### src/rtl/serializador.sv
`default_nettype none
// ----------------------------------------------------------------------------
// serializador : byte-to-bit serializer, MSB first, with one byte of buffering
//                and a backpressure-aware shift FSM.
// Revision 1.0 - initial release
// ----------------------------------------------------------------------------
module serializador (
  input  logic       clock_100KHz,
  input  logic       reset,
  input  logic [7:0] data_in,
  input  logic       enqueue_in,
  input  logic       ready_in,
  output logic       data_out,
  output logic       write_out,
  output logic       status_out,
  output logic       done_out,
  output logic [7:0] byte_count_out
);

  typedef enum logic [1:0] {
    S_IDLE  = 2'd0,
    S_SHIFT = 2'd1,
    S_DONE  = 2'd2
  } state_t;

  state_t     r_state;
  logic [7:0] r_hold;
  logic       r_hold_valid;
  logic [7:0] r_shreg;
  logic [2:0] r_bit_cnt;

  always_ff @(posedge clock_100KHz) begin
    if (reset) begin
      r_state        <= S_IDLE;
      r_hold         <= 8'd0;
      r_hold_valid   <= 1'b0;
      r_shreg        <= 8'd0;
      r_bit_cnt      <= 3'd0;
      data_out       <= 1'b0;
      write_out      <= 1'b0;
      status_out     <= 1'b1;
      done_out       <= 1'b0;
      byte_count_out <= 8'd0;
    end else begin
      done_out <= 1'b0;

      // status_out mirrors !r_hold_valid; capture and load never coincide
      if (enqueue_in && status_out) begin
        r_hold       <= data_in;
        r_hold_valid <= 1'b1;
        status_out   <= 1'b0;
      end

      case (r_state)
        S_IDLE: begin
          write_out <= 1'b0;
          if (r_hold_valid) begin
            r_shreg      <= r_hold;
            r_hold_valid <= 1'b0;
            status_out   <= 1'b1;
            r_bit_cnt    <= 3'd0;
            r_state      <= S_SHIFT;
          end
        end

        S_SHIFT: begin
          if (ready_in) begin
            data_out  <= r_shreg[7];
            write_out <= 1'b1;
            r_shreg   <= {r_shreg[6:0], 1'b0};
            r_bit_cnt <= r_bit_cnt + 3'd1;
            if (r_bit_cnt == 3'd7) begin
              r_state <= S_DONE;
            end
          end else begin
            // stall: keep data_out, shreg and counter so no bit is lost
            write_out <= 1'b0;
          end
        end

        S_DONE: begin
          write_out      <= 1'b0;
          done_out       <= 1'b1;
          byte_count_out <= byte_count_out + 8'd1;
          r_state        <= S_IDLE;
        end

        default: begin
          write_out <= 1'b0;
          r_state   <= S_IDLE;
        end
      endcase
    end
  end

endmodule
`default_nettype wire

### config.mk
export PLATFORM = asap7
export DESIGN_NAME = serializador
export DESIGN_NICKNAME = d
export VERILOG_FILES = /design/src/rtl/serializador.sv
export SDC_FILE = /design/constraint.sdc
export NUM_CORES = 1
export LEC_CHECK = 0
export ABC_AREA = 0
export BUFFER_PORTS_ARGS = -buffer_cell BUFx4_ASAP7_75t_R
export CORE_UTILIZATION = 50
export CORNER = TC
export DETAILED_ROUTE_END_ITERATION = 7
export HOLD_SLACK_MARGIN = 15.0
export PLACE_DENSITY = 0.73
export SYNTH_ARGS = -nofsm -noshare
export SYNTH_HDL_FRONTEND = slang
export SYNTH_SLANG_ARGS = --single-unit
### constraint.sdc
# times in ps, capacitances in fF
create_clock -name clock_100KHz -period 340 [get_ports clock_100KHz]
set_clock_uncertainty 15 [all_clocks]
set_input_delay 0 -clock clock_100KHz [delete_from_list [all_inputs] [get_ports clock_100KHz]]
set_output_delay 0 -clock clock_100KHz [all_outputs]
set_load 1 [all_outputs]
# ---- Word-level counts from Yosys, hierarchy flattened
# Index checks and enable logic that the tools add are counted.
dict set report word_totals {
  regBits 34
  latch_bits 0
  ram_bits 0
  rom_bits 0
  out_inout_bits 12
  elab_cells 44
  n_memories 0
}
dict set report op_classes {
  n_addsub 2
  n_mul 0
  div_mod_pow 0
  order_cmp 0
  eq_ne 6
  n_shift 0
  mux 18
  bitwise_logic 1
  n_reduce_logical 7
}
# cell count
set op_table {}
lappend op_table {{$mux 8} 2}
lappend op_table {{$pmux 8 s2} 1}
lappend op_table {{$add 8x1->8 const B} 1}
lappend op_table {{$mux 1} 8}
lappend op_table {{$mux 2} 3}
lappend op_table {{$mux 3} 2}
lappend op_table {{$ne 2x2->1 const B} 3}
lappend op_table {{$pmux 3 s2} 1}
lappend op_table {{$reduce_and 3->1} 2}
lappend op_table {{$pmux 2 s2} 1}
lappend op_table {{$add 3x1->3 const B} 1}
lappend op_table {{$eq 3x3->1 const B} 1}
lappend op_table {{$eq 2x1->1 const B} 1}
lappend op_table {{$eq 2x2->1 const B} 1}
lappend op_table {{$logic_not 2->1} 1}
lappend op_table {{$reduce_and 2->1} 1}
lappend op_table {{$reduce_bool 2->1} 1}
lappend op_table {{$reduce_or 2->1} 1}
lappend op_table {{$logic_and 1x1->1} 1}
lappend op_table {{$not 1->1} 1}

# ---- Logic depth before layout (Yosys ltp)
# Gate-level depths: netlist (run 1).
dict set report logic_depth {
  word_depth 4
  ltp_mapped 5
}

# ---- Worst setup path before layout (run 1)
# Ideal clock, no wire load.
dict set report synth_timing {
  path_kind {flip-flop to flip-flop}
  start {register byte_count_out[3]}
  end {register byte_count_out[7]}
  setup_ps 20.2
  arrival_ps 193.2
  required_time_ps 304.8
  setup_slack_ps 111.6
  path_stages_with_launch 5
  path_buffers 0
  path_cell_list {DFFHQNx1 -> OR3x1 -> OR4x2 -> OAI21x1 -> AND3x2}
}
dict set report synth_via {
  elab_chain_len 1
}
# item line
set synth_rtl {}
lappend synth_rtl {{start: declaration} 17} ;# output logic [7:0] byte_count_out
lappend synth_rtl {{start signal: assignment} 84} ;# byte_count_out <= byte_count_out + 8'd1;
lappend synth_rtl {{$add 8x1->8} 84}
# No other way between the ends.
# A chain may end at the register's enable or synchronous reset.

# ---- Final worst setup path (run 1)
dict set report layout_timing {
  start {register r_state[0]}
  end {register status_out}
}
dict set report layout_via {
  elab_chain_len 2
}
# item line
set layout_rtl {}
lappend layout_rtl {{start: declaration} 26} ;# state_t r_state;
lappend layout_rtl {{start signal: assignment} 34} ;# r_state <= S_IDLE;
lappend layout_rtl {{start signal: assignment} 62} ;# r_state <= S_SHIFT;
lappend layout_rtl {{start signal: assignment} 73} ;# r_state <= S_DONE;
lappend layout_rtl {{$logic_not 2->1} 54} ;# case (r_state)
lappend layout_rtl {{$mux 1} 54}
lappend layout_rtl {{end signal: assignment} 41} ;# status_out <= 1'b1;
lappend layout_rtl {{end signal: assignment} 51} ;# status_out <= 1'b0;
lappend layout_rtl {{end signal: assignment} 60} ;# status_out <= 1'b1;
lappend layout_rtl {{end: declaration} 15} ;# output logic status_out,
# No other way between the ends.

==> qor.csv, run 1 <==
metric;value;unit
routed_via_density;5.99;
design_area;28.4;um2
setup_viol;0;
postPlaceCellArea;25.0;um2
setup-tns-final;0;ps
synth_nets;175;
power;253;uW
hold_path_class;in -> reg;
layoutNonFillerInstCount;270;
start_util;0.515;
yosysWarnings;1;
cts_tree;built;
crit_path_top_delay_cell;DFFHQNx1;
crit_type;reg -> reg;
crit_required;366;ps
cts_max_path_buffers;2;
ys.flop_type;DFFHQNx1;
cts_root_buf;BUFx2;
yosysMostFrequentCell;DFFHQNx1;
syn_area;22.0;um2
place_inst;226;
ioPinCount;24;
drc_errors;0;
crit_path_end_kind;register;
grt_pass1_vias;1520;
maxSlewHeadroom;0.517;
avgSynthCellArea;0.135;um2
first_iter_violations;18;
vias;1616;
worstPathArrival;325;ps
cpMostUsedCell;BUFx2;
crit_path_start_kind;register;
whs;18.4;ps
cts.htree.levels;2;
rr_worst_depth;6;
core_area;42.7;um2
fin_crit_sh;0.881;
hold_depth;5;
num-fill-cells;209;
dp_hpwl;236;um
grt_use_total;0.0662;
drtAntennaViolNets;0;
synthTopCellsByArea;DFFHQNx1 (45%), AND3x1 (8.0%), NAND2x1 (6.0%);
tightest_slew;155;ps
rsz0062_at_grt;no;
grt_max_degree;25;
critPathMaxStageDelay;77;ps
synth_top_area_cell;DFFHQNx1;
finalMaxSlewViolations;0;
drv_cap;0;
clk_latency;51;ps
async_flop_share;0;
fin_ws;40.4;ps
drt_first_pass_iters;4;
dieArea;74.5;um2
place_congestion;0.481;
r2r_setup_slack;40;ps
seq_area_frac_synth;0.451;
drive_gt1_frac;0.441;
die_width;8.63;um
grt_overflow;0;
period_needed;300;ps
regToRegStartpoint;r_state[0];
fmax;3.34;GHz
layout.nets;233;
p_per_area;8910;nW/um2
ys_ff_latch;34;
syn_to_final_growth;29.0;%
dp_slack;72.4;ps
cts.sinks;34;
path_cells;INVx2, OR3x2, OA211x2, BUFx2, INVx1, BUFx2;
rows;24;
wl_per_cell;1.34;um
cts.clk_slew.worst_paths;32;ps
synthTopCellsByCount;DFFHQNx1 (34), AND3x1 (20), INVx1 (18);
hp-start;data_in[5];
path_max_fanout;15;
port_buffers;23;
grt_pass1_wl;652;um
routed_wirelength;363;um
ys_types;30;
yosysTopAreaCellShare;0.451;
cts_resized;0;
whs_endpoint;r_hold[5];
die_h;8.63;um
postSynthCellCount;163;
hold_viol_final;0;
rr_endpoint;status_out;
static-leakage-power;25.3;nW
max-vdd-ir-drop;2100;uV
numCtsBuffers;5;
final_util;0.665;
status;finished clean;
antenna_cells;0;
per-layer routing:
layer  GRT usage  vias to the layer above  wire length [um]
M4        0.0310                       13                33
M6             0                        0                 0
M7             0                        -                 0
M3         0.123                       85               174
M2         0.150                      847               147
M5        0.0188                        0                 8
M1             -                      671                 -
where the power goes:
group	total (mW)	internal [mW]	switching (mW)	leakage, nW
sequential	0.134	0.128	0.00527	7.57
clock	0.0697	0.0309	0.0388	0.750
combinational	0.0495	0.0270	0.0225	17.0
layout by cell type (no fill, tap or decap):
cell / netlist / routed
AND2x2: 3 / 3
AND3x1: 20 / 20
AND3x2: 2 / 2
AND4x1: 1 / 1
AND5x1: 1 / 1
AO21x1: 10 / 10
AO32x1: 1 / 1
AOI211x1: 7 / 7
AOI21x1: 1 / 1
AOI221x1: 1 / 1
BUFx2: 5 / 41
BUFx4: 0 / 23
BUFx4f: 1 / 3
DFFHQNx1: 34 / 34
INVx1: 18 / 18
INVx2: 3 / 3
NAND2x1: 15 / 15
NAND2x2: 2 / 2
NOR2x1: 4 / 4
OA211x2: 11 / 11
OA21x2: 2 / 2
OAI21x1: 3 / 3
OR2x2: 4 / 4
OR3x1: 6 / 6
OR3x2: 2 / 2
OR4x2: 1 / 1
OR5x1: 1 / 1
XNOR2x1: 1 / 1
XNOR2x2: 1 / 1
worst max-delay path, delay by kind of cell, from the launching register on:
kind	cells	cell delay, ps
buf+inv	4	80
simple gates	1	66
compound gates	1	49
flops	1	77
worst max-delay path by stage:
stage | from | end | slack (ps) | cells past startpoint
after floorplan | byte_count_out[3] | byte_count_out[7] | 112 | 4
after detailed placement | r_state[1] | byte_count_out[7] | 72 | 4
after global routing | r_state[1] | status_out | 28 | 6
final | r_state[0] | status_out | 40 | 6
after global placement | r_state[1] | byte_count_out[7] | 76 | 4
after CTS | r_state[1] | status_out | 41 | 6
kinds of logic after synthesis:
| group | count (synthesis) | share of synthesized area |
|---|---|---|
| and+or+nand+nor | 62 | 0.259 |
| AOI/OAI and AO/OA | 36 | 0.199 |
| DFF | 34 | 0.451 |
| buffers and inverters | 29 | 0.0762 |
| xor gates and xnor gates | 2 | 0.0152 |
flip-flops by register name, indices dropped and copies added (netlist names):
name,count
byte_count_out,8
r_shreg,8
done_out,1
status_out,1
r_hold,8
r_bit_cnt,3
r_state,2
data_out,1
r_hold_valid,1
write_out,1
cell type report:
class	instances	area (um2)	share of cell area
timing repair buffer	59	4.97	0.175
tap	48	1.40	0.0493
multi-input combinational	100	10.4	0.367
sequential	34	9.91	0.349
clock buffer	8	0.714	0.0252
inverter	21	0.962	0.0339
repair_timing:
item | CTS | global route
setup buffers | 0 | 0
hold endpoints to repair | 22 | 0
endpoints found under the setup margin | 0 | 0
hold buffers | 36 | 0
(Power assumes the default switching activity.)
==> inputs of run 2 (changes only) <==
==> constraint.sdc (replaced) <==
# times in ps, capacitances in fF
create_clock -name clock_100KHz -period 340 [get_ports clock_100KHz]
set_clock_uncertainty 15 [all_clocks]
set_input_delay 102 -clock clock_100KHz [delete_from_list [all_inputs] [get_ports clock_100KHz]]
set_output_delay 102 -clock clock_100KHz [all_outputs]
set_load 1 [all_outputs]
==> qor.csv, run 2 (synthesized netlist as in run 1, its figures left out) <==
metric;value;unit;change
status;finished clean;;
max-vdd-ir-drop;1960;uV;-7.0%
cts_setup_buffers;0;;unchanged
r2r_setup_slack;70;ps;+29 ps
port_buffers;23;;unchanged
p_seq_frac;0.578;;+0.050
cts.htree.levels;2;;unchanged
wl_per_cell;1.37;um;+1.6%
setup.worst_path.end;byte_count_out[2];;
worstPathArrival;168;ps;-157 ps
final_util;0.602;;-0.0622
crit_required;223;ps;-142 ps
p_per_area;9000;nW/um2;+0.95%
power;231;uW;-8.5%
rsz0062_at_grt;no;;
drive_gt1_frac;0.337;;-0.105
ioPinCount;24;;unchanged
use_m2;0.122;;-0.0280
cts.clk_slew.worst_paths;31;ps;about the same
place_inst;228;;+0.88%
ctsHoldBuffers;0;;-100%
grt_max_degree;18;;-28%
rows;24;;unchanged
power.share.switching;0.265;;+0.00197
numCtsBuffers;5;;unchanged
static-leakage-power;22.6;nW;-11%
dieArea;74.5;um2;unchanged
regToRegStartpoint;r_state[0];;
rr_endpoint;r_shreg[2];;
crit_cells;2;;-4
place_congestion;0.491;;+2.0%
cts.sinks;34;;unchanged
critPathMaxStageDelay;69;ps;-8 ps
routed_via_density;6.16;;+2.9%
cts_max_path_buffers;2;;unchanged
drtAntennaViolNets;0;;unchanged
critPathBufInv;2;;-2
crit_path_top_delay_cell;DFFHQNx1;;
vias;1448;;-10%
die_width;8.63;um;unchanged
setup-tns-final;0;ps;unchanged
core_area;42.7;um2;unchanged
fmax;3.51;GHz;+5.0%
fin_crit_sh;0.839;;-0.0422
die_h;8.63;um;unchanged
final_cell_mix;DFFHQNx1 (34), BUFx4 (23), AND3x1 (20), INVx1 (18), NAND2x1 (15);;
hold_path_class;reg -> reg;;
period_needed;285;ps;-14.4 ps
grt_use_total;0.0563;;-0.00994
layout.nets;199;;-15%
crit_type;reg -> out;;
grt_overflow;0;;unchanged
use_m3;0.0994;;-0.0239
cp_top_family;flip-flops;;
crit_path_end_kind;primary output;;
worstSetupStartpoint;byte_count_out[2];;
drc_errors;0;;unchanged
maxSlewHeadroom;0.707;;+0.191
finalMaxSlewViolations;0;;unchanged
hold_viol_final;0;;unchanged
layoutNonFillerInstCount;235;;-13%
dp_hpwl;239;um;+1.2%
path_cells;INVx1, BUFx4;;
tightest_slew;93.6;ps;-61.1 ps
final_common_cell;DFFHQNx1;;
reg_top3;byte_count_out x8, r_hold x8, r_shreg x8;;
grt_busiest_layer;M2;;
clk_latency;51;ps;about the same
comb_power_share;0.178;;-0.018
drt_first_pass_iters;2;;-2
clockPowerShare;0.245;;-0.031
start_util;0.515;;unchanged
crit_path_start_kind;register;;
path_max_fanout;4;;-11
drv_cap;0;;unchanged
rr_worst_depth;4;;-2
grt_pass1_vias;1385;;-8.9%
routed_wirelength;321;um;-12%
globalRoutem4Util;0.0370;;+0.00599
first_iter_violations;44;;+26
grt_pass1_wl;552;um;-15%
syn_to_final_growth;16.9;%;
p_switching;61.4;uW;-7.8%
cts_tree;built;;
antenna_cells;0;;unchanged
setup_viol;0;;unchanged
cts_resized;0;;unchanged
p_int;170;uW;-8.7%
cts_root_buf;BUFx2;;
-- run 2: changes by cell type in the layout (fill, tap and decap cells not counted), sizes merged --
cell	previous run	this run
BUF	67	32
-- run 2: layout make-up --
cell class | instances | area, um2
clock buffer | 7 | 0.510
fill | 223 | 17.0
multi-input combinational | 100 | 10.4
tap | 48 | 1.40
sequential | 34 | 9.91
inverter | 21 | 0.962
timing repair buffer | 25 | 2.52
-- run 2: power groups by stage --
stage               clock, mW  combinational, mW  sequential (mW)
finish                 0.0566             0.0411            0.134
CTS                    0.0576             0.0412            0.134
detailed placement          0             0.0410            0.139
global route           0.0610             0.0430            0.134
floorplan                   0             0.0358            0.138
global placement            0             0.0406            0.139
-- run 2: per-layer routing --
| layer | vias to the layer above | wire length, um |
|---|---|---|
| M1 | 602 | - |
| M2 | 780 | 139 |
| M3 | 52 | 150 |
| M4 | 14 | 22 |
| M5 | 0 | 9 |
| M6 | 0 | 0 |
| M7 | - | 0 |
-- run 2: metrics by stage --
stage	worst slack (ps)	cell area (um2)	hold slack [ps]
2_1_floorplan	82.1	22.0	43.6
3_3_place_gp	43.7	25.2	45.6
3_5_place_dp	41.5	25.2	47.5
4_1_cts	53.4	25.7	47.0
5_1_grt	47.0	25.7	50.3
6_report	54.7	25.7	46.8
-- run 2: worst min path at each step --
stage	to	from	cells after the start	slack, ps
2_1_floorplan	r_bit_cnt[2]	r_bit_cnt[2]	1	44
3_3_place_gp	r_bit_cnt[2]	r_bit_cnt[2]	1	46
3_5_place_dp	r_bit_cnt[2]	r_bit_cnt[2]	1	47
4_1_cts	r_bit_cnt[2]	r_bit_cnt[2]	1	47
5_1_grt	r_bit_cnt[2]	r_bit_cnt[2]	1	50
6_report	r_bit_cnt[2]	r_bit_cnt[2]	1	47
==> inputs of run 3 (changes only) <==
Settings changed: PLACE_DENSITY 0.73 to 0.76.
Clock period 340 ps to 255 ps, I/O delays scaled along.
==> qor.csv, run 3 (synthesized netlist as in run 1, its figures left out) <==
metric;value;unit;change
status;finished clean;;
crit_type;reg -> out;;
antenna_cells;0;;unchanged
setup_viol;0;;unchanged
routed_wirelength;349;um;+8.7%
fmax;4.04;GHz;
die_h;8.63;um;unchanged
crit_cells;2;;unchanged
numCtsBuffers;5;;unchanged
max-vdd-ir-drop;2610;uV;+34%
whs;44.2;ps;-2.54 ps
ioPinCount;24;;unchanged
hold_depth;3;;+2
crit_required;164;ps;-59 ps
critPathMaxStageDelay;64;ps;-5 ps
drt_first_pass_iters;2;;unchanged
path_max_fanout;2;;-2
layoutNonFillerInstCount;249;;+6.0%
core_area;42.7;um2;unchanged
wl_m2;140;um;+0.72%
cp_top_family;flip-flops;;
cts.sinks;34;;unchanged
dieArea;74.5;um2;unchanged
place_congestion;0.483;;-1.6%
routed_via_density;5.94;;-3.5%
cts.clk_slew.worst_paths;32;ps;about the same
final_cell_mix;DFFHQNx1 (34), AND3x1 (20), BUFx4 (20), INVx1 (17);;
grt_max_degree;18;;unchanged
num-fill-cells;213;;-4.5%
wl_m3;167;um;+11%
power;334;uW;+44%
drv_cap;0;;unchanged
final_common_cell;DFFHQNx1;;
rr_worst_depth;5;;+1
worstPathArrival;156;ps;-12 ps
start_util;0.515;;unchanged
finalMaxSlewViolations;0;;unchanged
reg_top3;byte_count_out x8, r_hold x8, r_shreg x8;;
grt_pass1_vias;1360;;-1.8%
vias;1480;;+2.2%
wl_m4;29;um;+32%
grt_use_total;0.0612;;+0.00492
crit_path_top_delay_cell;DFFHQNx1;;
period_needed;247;ps;
hold_path_class;in -> reg;;
tightest_slew;74.2;ps;-19.4 ps
path_cells;INVx2, BUFx4;;
drc_errors;0;;unchanged
grt_pass1_wl;600;um;+8.7%
wl_per_cell;1.40;um;+2.6%
clk_latency;51;ps;about the same
maxSlewHeadroom;0.768;;+0.0606
grt_overflow;0;;unchanged
die_width;8.63;um;unchanged
layout.nets;212;;+6.5%
crit_path_start_kind;register;;
fin_crit_sh;0.970;;
static-leakage-power;25.5;nW;+12%
drtAntennaViolNets;0;;unchanged
cts_tree;built;;
cts.htree.levels;2;;unchanged
rows;24;;unchanged
drive_gt1_frac;0.388;;+0.0512
dp_hpwl;258;um;+7.8%
ctsHoldBuffers;0;;unchanged
rsz0062_at_grt;yes;;
cts_root_buf;BUFx2;;
hold_viol_final;0;;unchanged
crit_path_end_kind;primary output;;
syn_to_final_growth;23.5;%;
port_buffers;23;;unchanged
critPathBufInv;2;;unchanged
place_inst;234;;+2.6%
p_per_area;12300;nW/um2;+37%
cts_max_path_buffers;2;;unchanged
first_iter_violations;19;;-57%
run 3: stage by stage:
stage | setup slack [ps] | area [um2] | utilization | setup TNS [ps]
final | 7.59 | 27.2 | 0.636 | 0
after global routing | -0.302 | 27.2 | 0.636 | -0.578
after CTS | 1.55 | 26.6 | 0.623 | 0
after detailed placement | -0.231 | 25.7 | 0.603 | -0.269
after global placement | 1.19 | 25.7 | 0.603 | 0
after floorplan | 22.6 | 22.0 | - | 0
run 3: path summary, 6_finish.rpt:
| path | startpoint | to | slack [ps] |
|---|---|---|---|
| setup / recovery | byte_count_out[5] | byte_count_out[5] | 8 |
| setup reg to reg | byte_count_out[2] | byte_count_out[7] | 9 |
| hold reg to reg | r_bit_cnt[2] | r_bit_cnt[2] | 46 |
| hold / removal | enqueue_in | status_out | 44 |
run 3: power by group:
part	switching (mW)	internal (mW)	leakage, nW
registers	0.00665	0.171	7.57
logic	0.0281	0.0299	17.0
clock network	0.0511	0.0472	0.853
total	0.0859	0.248	25.5
run 3: what timing repair did:
action | CTS | global route
setup endpoints to repair | 4 | 6
gates resized for setup | 1 | 3
endpoints found under the hold margin | 0 | 0
cloned | 0 | 0
setup buffers | 3 | 6
run 3: area by class of cell:
class	instances	area [um2]	share of cell area
clock buffers	8	0.758	0.0279
repair buffers	38	3.70	0.136
well taps	48	1.40	0.0515
multi-input cells	100	10.4	0.383
inverters	21	0.977	0.0360
flip-flops and latches	34	9.91	0.365
run 3: worst reg2reg max path, stage by stage (launching register included):
cell	delay, ps
DFFHQNx1	62
BUFx3	25
OR3x1	27
OR4x2	59
OAI21x1	19
AND3x2	29
run 3: metal layers:
metal  vias to the layer above  global-route usage  part of all wire
M7                           -                   0                 0
M6                           0                   0                 0
M5                           0              0.0217             0.032
M4                          16              0.0321             0.083
M3                          67               0.112              0.48
M2                         768               0.135              0.40
M1                         629                   -                 -
